--- config.mk ---
export PLATFORM = ihp-sg13g2
export DESIGN_NAME = vram_arb
export DESIGN_NICKNAME = d
export VERILOG_FILES = /design/src/rtl/vram_pkg.sv /design/src/rtl/vram_wbuf.sv /design/src/rtl/vram_arb.sv
export SDC_FILE = /design/constraint.sdc
export NUM_CORES = 1
export LEC_CHECK = 0
export BUFFER_PORTS_ARGS = -buffer_cell sg13g2_buf_1
export CORE_UTILIZATION = 25
export DETAILED_ROUTE_END_ITERATION = 8
export HOLD_SLACK_MARGIN = 0.02
export SLEW_MARGIN = 10
export SYNTH_ARGS = -nofsm -noshare
export SYNTH_HDL_FRONTEND = slang
export SYNTH_HIERARCHICAL = 1
export SYNTH_SLANG_ARGS = --single-unit
--- constraint.sdc ---
create_clock -name clk -period 4 [get_ports clk]
set_clock_uncertainty 0.15 [all_clocks]
set_input_delay 0.6 -clock clk [delete_from_list [all_inputs] [get_ports clk]]
set_output_delay 0.6 -clock clk [all_outputs]
set_load 0.01 [all_outputs]
--- src/rtl/vram_pkg.sv ---
// Shared definitions for the display-memory arbiter: widths, SRAM cycle
// encoding and the posted-write entry layout.
package vram_pkg;

    localparam int AW         = 13;
    localparam int DW         = 8;
    localparam int WBUF_DEPTH = 4;
    localparam int PTR_W      = $clog2(WBUF_DEPTH);
    localparam int CNT_W      = PTR_W + 1;

    typedef enum logic [1:0] {
        IDLE     = 2'd0,
        TFT_RD   = 2'd1,
        HOST_RD  = 2'd2,
        WR_DRAIN = 2'd3
    } vram_st_t;

    typedef struct packed {
        logic [AW-1:0] addr;
        logic [DW-1:0] data;
    } wentry_t;

endpackage

--- src/rtl/vram_wbuf.sv ---
// Posted host-write FIFO. Pushes and pops are gated internally so that an
// illegal push while full or pop while empty never corrupts the count.
module vram_wbuf
    import vram_pkg::*;
(
    input  logic    clk,
    input  logic    rst,
    input  logic    push_i,
    input  wentry_t wdata_i,
    input  logic    pop_i,
    output wentry_t head_o,
    output logic    full_o,
    output logic    empty_o
);

    wentry_t          entries_q [WBUF_DEPTH];
    logic [PTR_W-1:0] wrPtr_q;
    logic [PTR_W-1:0] rdPtr_q;
    logic [CNT_W-1:0] count_q;
    logic             pushOk;
    logic             popOk;

    assign full_o  = (count_q == CNT_W'(WBUF_DEPTH));
    assign empty_o = (count_q == '0);
    assign pushOk  = push_i & ~full_o;
    assign popOk   = pop_i & ~empty_o;
    assign head_o  = entries_q[rdPtr_q];

    // Pointers wrap naturally because the depth is a power of two.
    always_ff @(posedge clk or posedge rst) begin
        if (rst) begin
            wrPtr_q <= '0;
            rdPtr_q <= '0;
            count_q <= '0;
        end else begin
            if (pushOk) begin
                wrPtr_q <= wrPtr_q + 1'b1;
            end
            if (popOk) begin
                rdPtr_q <= rdPtr_q + 1'b1;
            end
            if (pushOk && !popOk) begin
                count_q <= count_q + 1'b1;
            end else if (popOk && !pushOk) begin
                count_q <= count_q - 1'b1;
            end
        end
    end

    always_ff @(posedge clk) begin
        if (pushOk) begin
            entries_q[wrPtr_q] <= wdata_i;
        end
    end

endmodule

--- src/rtl/vram_arb.sv ---
// Single-port display SRAM arbiter: TFT fetch has absolute priority, host
// reads wait for an empty write buffer, posted writes drain in spare cycles.
module vram_arb
    import vram_pkg::*;
(
    input  logic          clk,
    input  logic          rst,
    input  logic          tft_rdreq,
    output logic          tft_rdack,
    input  logic [AW-1:0] tft_raddr,
    output logic [DW-1:0] tft_rdata,
    input  logic          host_req,
    input  logic          host_we,
    input  logic [AW-1:0] host_addr,
    input  logic [DW-1:0] host_wdata,
    output logic          host_ack,
    output logic [DW-1:0] host_rdata,
    output logic          host_rvalid,
    output logic [AW-1:0] sram_addr,
    output logic [DW-1:0] sram_dout,
    input  logic [DW-1:0] sram_din,
    output logic          sram_cs_n,
    output logic          sram_oe_n,
    output logic          sram_we_n
);

    vram_st_t      state_q;
    vram_st_t      state_d;
    logic [AW-1:0] sramAddr_q;
    logic [AW-1:0] sramAddr_d;
    logic [DW-1:0] sramDout_q;
    logic [DW-1:0] sramDout_d;
    logic          csN_q;
    logic          oeN_q;
    logic          weN_q;
    logic [DW-1:0] tftData_q;
    logic [DW-1:0] hostRdata_q;
    logic          hostRvalid_q;

    logic          wrAccept;
    logic          rdAccept;
    logic          rdPending;
    logic          wbufPop;
    logic          wbufFull;
    logic          wbufEmpty;
    wentry_t       wbufHead;
    wentry_t       wbufIn;

    assign wbufIn = '{addr: host_addr, data: host_wdata};

    vram_wbuf u_wbuf (
        .clk     (clk),
        .rst     (rst),
        .push_i  (wrAccept),
        .wdata_i (wbufIn),
        .pop_i   (wbufPop),
        .head_o  (wbufHead),
        .full_o  (wbufFull),
        .empty_o (wbufEmpty)
    );

    // Only one host read may be in its SRAM cycle at a time.
    assign rdPending = (state_q == HOST_RD);
    assign wrAccept  = host_req & host_we & ~wbufFull;
    assign rdAccept  = host_req & ~host_we & wbufEmpty & ~tft_rdreq & ~rdPending;
    assign host_ack  = wrAccept | rdAccept;
    assign tft_rdack = tft_rdreq;

    // Priority pick of the next SRAM cycle; a pre-empted drain simply stays
    // in the buffer and is picked again on the following edge.
    always_comb begin
        state_d    = IDLE;
        sramAddr_d = sramAddr_q;
        sramDout_d = sramDout_q;
        wbufPop    = 1'b0;
        if (tft_rdreq) begin
            state_d    = TFT_RD;
            sramAddr_d = tft_raddr;
        end else if (rdAccept) begin
            state_d    = HOST_RD;
            sramAddr_d = host_addr;
        end else if (!wbufEmpty) begin
            state_d    = WR_DRAIN;
            sramAddr_d = wbufHead.addr;
            sramDout_d = wbufHead.data;
            wbufPop    = 1'b1;
        end
    end

    always_ff @(posedge clk or posedge rst) begin
        if (rst) begin
            state_q      <= IDLE;
            sramAddr_q   <= '0;
            sramDout_q   <= '0;
            csN_q        <= 1'b1;
            oeN_q        <= 1'b1;
            weN_q        <= 1'b1;
            tftData_q    <= '0;
            hostRdata_q  <= '0;
            hostRvalid_q <= 1'b0;
        end else begin
            state_q      <= state_d;
            sramAddr_q   <= sramAddr_d;
            sramDout_q   <= sramDout_d;
            csN_q        <= (state_d == IDLE);
            oeN_q        <= !((state_d == TFT_RD) || (state_d == HOST_RD));
            weN_q        <= (state_d != WR_DRAIN);
            hostRvalid_q <= (state_q == HOST_RD);
            if (state_q == TFT_RD) begin
                tftData_q <= sram_din;
            end
            if (state_q == HOST_RD) begin
                hostRdata_q <= sram_din;
            end
        end
    end

    // Fetch data is passed straight through during the fetch cycle itself.
    assign tft_rdata   = (state_q == TFT_RD) ? sram_din : tftData_q;
    assign host_rdata  = hostRdata_q;
    assign host_rvalid = hostRvalid_q;
    assign sram_addr   = sramAddr_q;
    assign sram_dout   = sramDout_q;
    assign sram_cs_n   = csN_q;
    assign sram_oe_n   = oeN_q;
    assign sram_we_n   = weN_q;

endmodule
==> impl_summary.md, run 1 <==
Outcome
The run finished, with violations left. The final reports fail on fanout limit.

Power and ir drop
The clock group share of total power is around 28%. The maximum VDD drop is 0.00285 V. Dividing total power by cell area gives a power density of 427 mW/mm^2. The analysis attributes to cell leakage a power of 1970 nW. The share of power burned in combinational logic is between 20% and 30%. Of the total power, the share spent switching nets is 21.1%. The internal portion of the total power is approximately 0.0046 W. The share of total power dissipated in sequential elements is 50.0%. The analysis attributes to net switching a power of 0.00124 W.

Place
Once detailed placement completed, the half-perimeter wirelength came to approximately 16000 um. The final weighted congestion in routability-driven placement is 0.497. The count of buffers from port buffering is a little under 90.

Detailed routing
The count of nets left with antenna violations after detail routing is 0. Detailed routing inserted a total of 3915 vias. The total iterations of the first detailed-routing run is 4.

The total DRC errors in the routed layout is 0. Dividing the detail-routed wire length by the instance count gives between 30 and 40 um. For this block, the routed nets add up to 21600 um of wire. The violation count after the first detailed-route iteration is 163.

The number of vias per cell after detailed routing is a little under 6.

STA
After layout, the worst path uses a little under three fifths of the clock period. Setup repair after global routing left no endpoint under its margin. In this run the tightest slew margin relative to its limit is between 80 and 90%. The number of max-fanout violations in the final report was 1. The count of pins over their slew limit was 0. The post-route minimum period is 2280 ps. The total negative slack for setup checks is 0 ps.

The slew at the pin closest to its max-slew limit is 387 ps. The number of hold-slack violations in the final timing report was 0. Setup violations remaining at the end of the flow were counted as 0.

Timing would allow up to 439 MHz.

Clocking
The TritonCTS buffer count is 49. The post-cts gate resize count is 0. The tree is rooted in a buf_8.

TritonCTS built the clock tree. The CTS clock-pin slew for the worst setup and hold paths is 30 ps. The post-CTS setup buffer count is 0.

In this run, post-CTS hold repair placed 0 buffers. The number of buffers on the longest clock path is 3. The number of levels the H-tree was split into is 5.

The clock sink count is 134. At the later pin of the worst-skew pair, clock insertion delay measures 370 ps.

Floorplan
The number of well taps is 0. The die covers around 0.061 mm^2. The floorplan step set the die height to 246 um. The number of top-level pins is 90. The number of placement rows is 55. In this run the horizontal extent of the chip is about 250 um. The core region is 0.0438 mm^2. The starting density of the core is between 20% and 30%.

Min path
The cell depth of the worst hold path is 1. The class of the tightest hold or removal check is flip-flop to flip-flop. The endpoint of the worst hold path is u_wbuf/entries_q[1][12]. The startpoint identified for the worst hold timing path is u_wbuf/entries_q[1][12].

Final layout
From synthesis to final layout, the design area changed by 23.1%. The core utilization of the finished layout is 31.4%. The post-route netlist has 8.76% of its cells at a drive strength greater than 1. The total number of nets in the final design is 705. The number of antenna diodes is 0.

Setup path
STA classifies the critical path endpoint as an output pin. The critical path data required time is 3250 ps. The data arrival time at the worst-slack endpoint is 1530 ps.

The setup slack of the most critical reg-to-reg path is 1930 ps. The number of cells on the worst reg-to-reg path is 9. The worst setup path is launched from a flip-flop.

In this run the worst path has a maximum fanout of 8. The worst register-to-register path begins at u_wbuf/count_q[2]. The critical path class is flip-flop to output pin. The worst register-to-register path ends at u_wbuf/entries_q[2][8].

Global routing
The number of antenna violations at the first check in global routing is 0. The global-route wire length before repair is approximately 33000 um. The overall global routing resource usage is 4.82%. Entering global routing, the biggest net connects 17 pins. The number of global-route vias before repair came to 4358. Summed over all layers, the global routing overflow is 0.

Yosys
Dividing the synthesized area by the synthesized cell count gives 26.5 um^2. The count of state elements after synthesis is approximately 130. The number of warnings reported in the yosys synthesis log is 4. The post-synth design cell area is 0.0112 mm^2. The proportion of synthesized chip area in sequential cells is roughly 59%. The synthesized instance count is approximately 420. The number of different library cells used by synthesis comes to 31. The most common flop cell mapped by yosys is dfrbpq_1.

Job
The number of max-cap violations is 0.
power by group through the flow:
stage / Clock [W] / Sequential (W) / Combinational [W]
after floorplan: 0 / 0.00289 / 0.000998
after global placement: 0 / 0.00295 / 0.00126
after detailed placement: 0 / 0.00296 / 0.00127
after CTS: 0.00169 / 0.00295 / 0.00128
after global routing: 0.00177 / 0.00300 / 0.00137
final: 0.00168 / 0.00294 / 0.00126
synthesized netlist by cell type, drive strengths merged (2+ instances only):
cell / count / share of area (%)
nand4: 13 / 1.3
buf: 33 / 4.8
nor3: 4 / 0.32
nand3b: 15 / 1.7
mux2: 109 / 18
a22oi: 13 / 1.3
mux4: 21 / 7.2
nand2: 5 / 0.36
xnor2: 3 / 0.39
o21ai: 2 / 0.16
nand3: 17 / 1.4
nor2b: 6 / 0.58
a21o: 15 / 1.7
dfrbpq: 134 / 59
a21oi: 5 / 0.45
nand2b: 8 / 0.65
nor2: 5 / 0.42
inv: 10 / 0.49
worst max-delay path, stage by stage, from the launching register on:
cell and delay (ps):
dfrbpq_1 180, buf_1 130, nor3_1 320, nor2b_2 210, nand3_1 110, a21oi_1 100, buf_1 100
stage by stage:
stage          power (W)  instances  area (um^2)  worst slack (ps)  hold slack (ps)
2_1_floorplan    0.00389        505        11800              2120              128
3_5_place_dp     0.00423        607        12200              1540              159
6_report         0.00588        662        13800              1720              163
4_1_cts          0.00593        662        13800              1710              167
3_3_place_gp     0.00421        607        12200              1570              158
5_1_grt          0.00614        662        13800              1530              172
cells in the final DEF (no fill, tap or decap), drive strengths merged, types with 6 or more instances in the layout:
master / count
a21o: 15
a22oi: 13
buf: 184
dfrbpq: 134
inv: 16
mux2: 109
mux4: 21
nand2b: 8
nand3: 17
nand3b: 15
nand4: 13
nor2b: 6
tiehi: 84
final cells by class:
type | instances | area, um^2
tie cells | 84 | 610
multi-input cells | 244 | 4020
clock inverters | 6 | 32.7
inverters | 10 | 54.4
fillers | 2792 | 30000
repair buffers | 135 | 980
flip-flops and latches | 134 | 6560
clock buffers | 49 | 1500
flip-flops by register name, indices dropped and copies added, names as in the netlist:
register / flops
u_wbuf/entries_q: 84
sram_addr: 13
host_rdata: 8
sram_dout: 8
tftData_q: 8
u_wbuf/count_q: 3
state_q: 2
u_wbuf/rdPtr_q: 2
u_wbuf/wrPtr_q: 2
host_rvalid: 1
sram_cs_n: 1
sram_oe_n: 1
sram_we_n: 1
worst max-delay path by stage:
| stage | start | end | slack (ps) | cells after the start |
|---|---|---|---|---|
| after floorplan | u_wbuf/count_q[0] | host_ack | 2120 | 6 |
| after global placement | host_we | u_wbuf/entries_q[2][4] | 1570 | 9 |
| after detailed placement | host_we | u_wbuf/entries_q[2][3] | 1540 | 9 |
| after CTS | u_wbuf/count_q[1] | host_ack | 1710 | 6 |
| after global routing | u_wbuf/count_q[1] | host_ack | 1530 | 6 |
| final | u_wbuf/count_q[1] | host_ack | 1720 | 6 |
kinds of logic after synthesis:
logic type / synth area share [%]
AO/OA/AOI/OAI: 3.71
buffers and inverters: 5.26
other: 0.0649
multiplexers: 24.9
XOR/XNOR: 0.520
flip-flops: 58.7
AND/OR/NAND/NOR: 6.82
layer usage:
layer	wire length, um	share of wire, %	global-route usage (%)	vias to the layer above
Metal4	191	0.89	0.100	0
Metal3	10100	47	7.86	32
Metal5	0	0	0	-
Metal2	11300	53	11.7	1806
Metal1	-	-	-	2077
(Power assumes the default switching activity.)
==> run 2, diff against run 1 <==
ABC_AREA = 1   (was not set)
clock period = 2.2 ns   (was 4 ns; I/O delays follow)
==> run 2 against run 1 <==
  * The flow still finishes with violations (fanout limit)
  * First-iteration DRC count is 85% higher
  * Clock power is 82% higher
  * Cell area is 4.3% higher
  * Core utilization is 0.19 points higher
  * Combinational power is 67% higher
  * Global-route usage is 0.097 points higher
  * Register-to-register slack worse by 1500 ps
  * Sequential cell count stayed put
==> impl_summary.md, run 2 <==
Outcome
Status: finished with violations (unchanged). Violations in the final reports: fanout limit (unchanged).

STA
The number of max-fanout violations in the final report is 1 (unchanged). The count of pins over their slew limit was 0 (unchanged). The number of hold-slack violations in the final timing report is 0 (unchanged). The slew at the pin closest to its max-slew limit is 284 ps (was 387 ps). The setup violation total in the final timing report was 0 (unchanged). The normalized max-slew margin came to 88.7% (was 84.6%). The achievable clock frequency is 544 MHz.

The final critical path takes up 83.6% of the cycle. The total negative slack for setup checks was 0 ps (unchanged). For the finished layout, the period the worst path requires is 1840 ps. Unrepaired setup endpoints after global routing: false (unchanged).

Final layout
The register containing the most flip-flops in the final layout is u_wbuf/entries_q (unchanged). The post-route cell area is 0.0144 mm^2 (was 0.0138 mm^2). The total number of nets in the final design is 993 (was 705). The number of flip-flops under the largest register name came to 84 (unchanged). The number of antenna diodes is 0 (unchanged). The fill cell total of the finished layout is 2980 (was 2792). The area added between synthesis and finish was 24.2% (was 23.1%). The fraction of final layout cells with drive strength greater than 1 was 9.79% (was 8.76%).

The core utilization of the finished layout was 31.6% (was 31.4%). The area of combinational cells with multiple inputs is 0.00397 mm^2 (was 0.00402 mm^2). Top library cells by usage in the layout, fill and taps aside: 163 x nand2_1, 149 x buf_1, 134 x dfrbpq_1 (was 135 x buf_1, 134 x dfrbpq_1, 108 x mux2_1). The number of standard cells in the layout, taps in and fillers out was 950 (was 662). The most common cell after layout, fill and taps aside is nand2_1 (was buf_1). The area occupied by registers came to 0.00656 mm^2 (unchanged).

Clocking
The TritonCTS buffer count is 49 (unchanged). The clock sink count is 134 (unchanged). The clock latency on the worst-skew pair is 370 ps (about the same). The number of buffers on the longest clock path is 3 (unchanged). The CTS clock-pin slew for the worst setup and hold paths is 20 ps (was 30 ps). The post-cts gate resize count is 0 (unchanged). The CTS root buffer was buf_8 (unchanged).

The CTS tree is built (unchanged). The number of levels the H-tree was split into was 5 (unchanged).

Power and ir drop
The sequential power share is 50.0% (about the same). The share of power burned in combinational logic came to 20.4% (was 21.5%). The power density of the placed cells was 720 mW/mm^2 (was 427 mW/mm^2). The leakage power is 2020 nW (was 1970 nW). The clock group share of total power is 29.5% (was 28.5%). The power dissipated by switching net loads came to 0.00255 W (was 0.00124 W). The switching part of the total power is 24.7% (was 21.1%).

The cell-internal power is 0.00778 W (was 0.00464 W). The maximum VDD drop is 0.0123 V (was 0.00285 V).

Yosys
The multiplexer fraction of the synthesized cell area is 1.41% (was 24.9%). The xor and xnor fraction of the mapped netlist area is 0.628% (was 0.520%). The average instance area after synthesis is 16.7 um^2 (was 26.5 um^2). The synthesized instance count is 693 (was 422). The synthesized-area fraction occupied by ao, oa, aoi and oai cells is 14.6% (was 3.71%). The simple logic cell fraction of the synthesized area came to 17.6% (was 6.82%). The dominant combinational cell family by area after synthesis is simple AND/OR/NAND/NOR gates (was multiplexers).

The area share of the largest cell type after synthesis is 56.8% (was 58.7%). Top area cells in the synthesized netlist: dfrbpq_1 57%, nand2_1 10%, o21ai_1 7.3%, a21oi_1 4.0%, nand3_1 3.5% (was dfrbpq_1 59%, mux2_1 18%, mux4_1 7.2%, buf_8 2.3%, a21o_1 1.7%). The most common flop cell mapped by yosys is dfrbpq_1 (unchanged). The leading area contributor after synthesis is dfrbpq_1 (unchanged). The number of warnings reported in the yosys synthesis log is 4 (unchanged). The count of state elements after synthesis came to 134 (unchanged). The proportion of synthesized chip area in sequential cells is 56.8% (was 58.7%). The distinct cell type count after synthesis was 22 (was 31). The post-synth design cell area is 0.0116 mm^2 (was 0.0112 mm^2). Most numerous cell types in the synthesized netlist: 163 x nand2_1, 134 x dfrbpq_1, 93 x o21ai_1 (was 134 x dfrbpq_1, 108 x mux2_1, 21 x mux4_1). The most common cell in the netlist is nand2_1 (was dfrbpq_1).

Global routing
The global-route wire length before repair is 35500 um (was 32600 um). The number of antenna violations at the first check in global routing was 0 (unchanged). The remaining global-route overflow is 0 (unchanged). The number of global-route vias before repair is 5380 (was 4358). The largest net degree at the start of global routing is 17 (unchanged).

The overall global routing resource usage is 4.92% (was 4.82%).

Setup path
The kind of start point of the critical path is a flip-flop (unchanged). The kind of capture point of the worst setup path was an output pin (unchanged). The critical path class is flip-flop to output pin (unchanged). The critical path data required time is 1720 ps (was 3250 ps). The data arrival time at the worst-slack endpoint came to 1360 ps (was 1530 ps). The maximum fanout along the worst path was 6 (was 8).

Detailed routing
The total routed wire length on the Metal2 layer was 12900 um (was 11300 um). The routed wire length per instance came to 24.1 um (was 32.6 um). The Metal3 routed wirelength came to 9510 um (was 10100 um). The wire length reported by the detailed router is 22900 um (was 21600 um).

The total DRC errors in the routed layout is 0 (unchanged). The number of vias per cell after detailed routing came to 5.60 (was 5.91). The detailed-routed wire length on Metal4 came to 506 um (was 191 um).

The violation count after the first detailed-route iteration came to 302 (was 163). The vias after detailed routing is 5323 (was 3915). The count of nets left with antenna violations after detail routing is 0 (unchanged). The total iterations of the first detailed-routing run is 5 (was 4).

Floorplan
The number of placement rows is 56 (was 55). The number of well taps was 0 (unchanged). The number of top-level pins is 90 (unchanged). The starting density of the core is 25.4% (was 25.5%). The die span in x was 250 um (was 246 um). The core footprint is 0.0454 mm^2 (was 0.0438 mm^2).

The area of the die is 0.0625 mm^2 (was 0.0607 mm^2). The vertical die dimension was 250 um (was 246 um).

Place
The count of buffers from port buffering is 89 (unchanged). The area after detailed placement came to 0.0127 mm^2 (was 0.0122 mm^2). The number of cells in the design after placement is 887 (was 607). The post-detailed-placement half-perimeter wirelength was 17600 um (was 16400 um). The final weighted congestion in routability-driven placement was 0.442 (was 0.497).

Min path
The class of the tightest hold or removal check is primary input to flip-flop (was flip-flop to flip-flop).

Job
The number of max-cap violations is 0 (unchanged).
run 2: metal layers:
layer | part of all wire [%] | track usage (%) | vias up
Metal5 | 0.074 | 0 | -
Metal4 | 2.2 | 0 | 4
Metal2 | 56 | 12.8 | 2408
Metal3 | 42 | 7.40 | 86
Metal1 | - | - | 2825
run 2: final timing paths:
path / from / end / slack (ps) / depth (start not counted)
max in group asynchronous: rst / sram_addr[11] / 1410 / 3
max reg2reg: u_wbuf/count_q[0] / u_wbuf/entries_q[3][8] / 470 / 11
min: host_wdata[6] / u_wbuf/entries_q[0][6] / 80 / 3
min reg2reg: u_wbuf/entries_q[1][1] / u_wbuf/entries_q[1][1] / 140 / 2
max: u_wbuf/count_q[0] / host_ack / 360 / 8
min in group asynchronous: rst / sram_dout[0] / 160 / 2
run 2: kinds of logic (layout without fill, tap and decap cells):
| group | after synthesis | count (layout) |
|---|---|---|
| xor gates and xnor gates | 5 | 5 |
| AOI/OAI and AO/OA | 179 | 179 |
| other | 1 | 84 |
| buffers and inverters | 112 | 286 |
| DFF | 134 | 134 |
| muxes | 9 | 9 |
| and+or+nand+nor | 253 | 253 |
run 2: final cells by class:
cell class,instances,share of cell area [%]
Clock buffer,49,10.5
Timing Repair Buffer,167,9.23
Sequential cell,134,45.7
Inverter,64,2.45
Multi-Input combinational cell,446,27.6
Clock inverter,6,0.228
Tie cell,84,4.25
run 2: through the flow:
stage                     hold slack (ps)  setup slack [ps]  total power, W
after global routing                 46.6               196          0.0109
after detailed placement              132               492         0.00730
after CTS                            45.6               309          0.0104
after global placement                128               513         0.00725
final                                75.9               361          0.0103
after floorplan                       117               762         0.00662
run 2: worst max-delay path, cell delays in order, from the launching register on:
cell and delay (ps):
dfrbpq_1 200, nor2_2 140, nand2_1 100, inv_1 70, inv_1 40, nor2_2 120
nand2_2 160, nand2_1 60, buf_1 100
run 2: what timing repair did:
item / in CTS / in global routing
hold endpoints to repair: 13 / 0
setup buffers: 0 / 0
hold buffers: 8 / 0
run 2: power by group through the flow:
stage | Clock [W] | Combinational [W] | Sequential, W
CTS | 0.00308 | 0.00213 | 0.00518
finish | 0.00305 | 0.00211 | 0.00517
detailed placement | 0 | 0.00210 | 0.00519
global placement | 0 | 0.00206 | 0.00519
floorplan | 0 | 0.00148 | 0.00514
global route | 0.00320 | 0.00241 | 0.00525
==> run 3, diff against run 2 <==
ABC_AREA = 0   (was 1)
clock period = 1.7 ns   (was 2.2 ns; I/O delays follow)
==> run 3 against run 2 <==
  * The flow still finishes with violations (fanout limit)
  * Core utilization is 2.0 points higher
  * Clock power is 29% higher
  * Non-clock buffer count is 27 higher
  * Sequential cell count stayed put
  * Worst hold slack worse by 45 ps
  * Worst setup slack worse by 280 ps
  * Register-to-register slack worse by 390 ps
  * Die area is 2.8% lower
  * Highest routed layer is now Metal4
  * Global-route usage hardly changed
==> impl_summary.md, run 3 (synthesis gave the netlist of run 1 again) <==
Setup path
The critical register-to-register path startpoint is u_wbuf/count_q[0] (unchanged). The kind of start point of the critical path is a flip-flop (unchanged). The critical path class is flip-flop to flip-flop (was flip-flop to output pin). The critical path data required time was 1790 ps (was 1720 ps). The destination of the worst register-to-register timing path is u_wbuf/entries_q[1][11] (was u_wbuf/entries_q[3][8]). Ordered list of cells on the worst path: nor2_2, nand2_2, inv_1, nor3_1, nand2_1, a21oi_2, nor2b_2, buf_4, mux2_1 (was nor2_2, nand2_1, inv_1, inv_1, nor2_2, nand2_2, nand2_1, buf_1). The buffering stage count on the worst path with inverters included is 2 (was 3).

The setup slack of the most critical reg-to-reg path was 80 ps (was 470 ps). The number of cells on the worst reg-to-reg path is 9 (was 11). The largest delay contributor family on the critical path was simple AND/OR/NAND/NOR gates (unchanged). The data arrival time at the worst-slack endpoint is 1720 ps (was 1360 ps).

The cell with the largest stage delay on the worst path is nor2b_2 (was dfrbpq_1). The end point of the critical path is u_wbuf/entries_q[1][11] (was host_ack). The count of cell instances traversed by the critical path is 9 (was 8). The delay contributed by the slowest stage of the critical path is 230 ps (was 200 ps). The maximum fanout along the worst path is 8 (was 6). The kind of capture point of the worst setup path was a flip-flop (was output pin).

The start point of the critical path is u_wbuf/count_q[0] (unchanged).

Detailed routing
The total iterations of the first detailed-routing run was 4 (was 5). The vias after detailed routing was 4136 (was 5323). The violation count after the first detailed-route iteration is 186 (was 302). The number of vias per cell after detailed routing came to 5.74 (was 5.60). The routed wire length per instance came to 30.1 um (was 24.1 um). The total DRC errors in the routed layout is 0 (unchanged).

The wire length reported by the detailed router is 21700 um (was 22900 um). The count of nets left with antenna violations after detail routing is 0 (unchanged).

Job
The number of max-cap violations is 0 (unchanged).

Floorplan
The number of top-level pins is 90 (unchanged). The core footprint is 0.0438 mm^2 (was 0.0454 mm^2). The number of well taps is 0 (unchanged). The die span in x is 246 um (was 250 um). The number of placement rows is 55 (was 56).

The vertical die dimension was 246 um (was 250 um). The area of the die was 0.0607 mm^2 (was 0.0625 mm^2). The starting density of the core is 25.5% (was 25.4%).

STA
Dividing the final minimum period by the clock period gives a little over nine tenths. The normalized max-slew margin is 87.6% (was 88.7%). The number of hold-slack violations in the final timing report is 0 (unchanged). The slew at the pin closest to its max-slew limit is 310 ps (was 284 ps). The number of max-fanout violations in the final report came to 1 (unchanged). The total negative slack for setup checks is 0 ps (unchanged).

The final hold slack was 31.3 ps (was 75.9 ps). Static timing analysis puts the maximum clock frequency at 616 MHz. The setup violation total in the final timing report was 0 (unchanged). Unrepaired setup endpoints after global routing: true (was false). The worst path in the final design needs a cycle of 1620 ps, including I/O delays and setup.

The least setup slack across all paths after layout is 76.9 ps (was 361 ps). The count of pins over their slew limit came to 0 (unchanged).

Global routing
The overall global routing resource usage is 4.87% (was 4.92%). The global-route wire length before repair is 33300 um (was 35500 um). The largest net degree at the start of global routing is 17 (unchanged). The remaining global-route overflow is 0 (unchanged).

The number of global-route vias before repair is 4577 (was 5380). The number of antenna violations at the first check in global routing was 0 (unchanged).

Final layout
The total number of nets in the final design is 764 (was 993). The area added between synthesis and finish is 31.6% (was 24.2%). Top library cells by usage in the layout, fill and taps aside: 134 x dfrbpq_1, 129 x buf_1, 108 x mux2_1 (was 163 x nand2_1, 149 x buf_1, 134 x dfrbpq_1). The number of antenna diodes came to 0 (unchanged). The most common cell after layout, fill and taps aside is dfrbpq_1 (was nand2_1). The number of flip-flops under the largest register name is 84 (unchanged).

The number of standard cells in the layout, taps in and fillers out is 721 (was 950). The fraction of final layout cells with drive strength greater than 1 is 11.8% (was 9.79%). The core utilization of the finished layout was 33.6% (was 31.6%). The register containing the most flip-flops in the final layout is u_wbuf/entries_q (unchanged).

Place
The count of buffers from port buffering is 89 (unchanged). The post-detailed-placement half-perimeter wirelength was 16300 um (was 17600 um). The final weighted congestion in routability-driven placement came to 0.499 (was 0.442). The number of cells in the design after placement is 623 (was 887). The post-placement worst setup slack was 77.8 ps (was 492 ps).

Clocking
The number of buffers on the longest clock path came to 3 (unchanged). The clock latency on the worst-skew pair is 370 ps (about the same). The clock sink count came to 134 (unchanged). The CTS tree is built (unchanged).

The TritonCTS buffer count came to 49 (unchanged). The CTS clock-pin slew for the worst setup and hold paths is 30 ps (was 20 ps). The number of levels the H-tree was split into is 5 (unchanged). The CTS root buffer is buf_8 (unchanged).

Outcome
Violations in the final reports: fanout limit (unchanged). Status: finished with violations (unchanged).

Power and ir drop
The leakage power is 1930 nW (was 2020 nW). The power density of the placed cells is 950 mW/mm^2 (was 720 mW/mm^2). The maximum VDD drop came to 0.00833 V (was 0.0123 V).

Min path
The cell depth of the worst hold path is 3 (unchanged). The class of the tightest hold or removal check is primary input to flip-flop (unchanged).
## run 3: how the worst min path moves through the flow
stage,slack [ps],startpoint,to
2_1_floorplan,130,u_wbuf/wrPtr_q[0],u_wbuf/wrPtr_q[0]
3_3_place_gp,150,u_wbuf/wrPtr_q[0],u_wbuf/wrPtr_q[0]
3_5_place_dp,160,u_wbuf/wrPtr_q[0],u_wbuf/wrPtr_q[0]
4_1_cts,20,tft_raddr[2],sram_addr[2]
5_1_grt,40,tft_raddr[2],sram_addr[2]
6_report,30,tft_raddr[2],sram_addr[2]
## run 3: final cells by class
type | count | area [um^2]
Clock buffer | 49 | 1500
Clock inverter | 6 | 32.7
Fill cell | 2729 | 29100
Inverter | 10 | 54.4
Multi-Input combinational cell | 244 | 4030
Sequential cell | 134 | 6560
Tie cell | 84 | 610
Timing Repair Buffer | 194 | 1910
## run 3: through the flow
stage | total power, W | cell area [um^2]
floorplan | 0.00916 | 11800
global placement | 0.00995 | 12400
detailed placement | 0.0100 | 12400
CTS | 0.0141 | 14700
global route | 0.0146 | 14700
finish | 0.0140 | 14700
## run 3: what timing repair did
item                                    in CTS  in global routing
endpoints found under the setup margin       1                 28
gates resized for setup                      5                  6
hold endpoints to repair                   109                  0
cloned                                       0                  0
hold buffers                                41                  0
pin swaps                                    0                  2
setup buffers                                1                  1
## run 3: metal layers
| metal | wire length (um) | track usage, % | up-vias |
|---|---|---|---|
| Metal5 | 0 | 0 | - |
| Metal4 | 134 | 0 | 0 |
| Metal3 | 9990 | 7.92 | 29 |
| Metal2 | 11600 | 12.0 | 1905 |
| Metal1 | - | - | 2202 |
## run 3: where the power goes
part           internal (W)  total [W]  switching (W)
Clock               0.00279    0.00394        0.00115
Combinational       0.00189    0.00310        0.00121
Sequential          0.00637    0.00693       0.000558
Total                0.0111     0.0140        0.00291
## run 3: worst register-to-register path: cells and delay by family, from the launching register on
family | cells | stage delay (ps)
AND/OR/NAND/NOR | 5 | 610
buffers and inverters | 2 | 260
flip-flops | 1 | 200
multiplexers | 1 | 170
AO/OA/AOI/OAI | 1 | 100
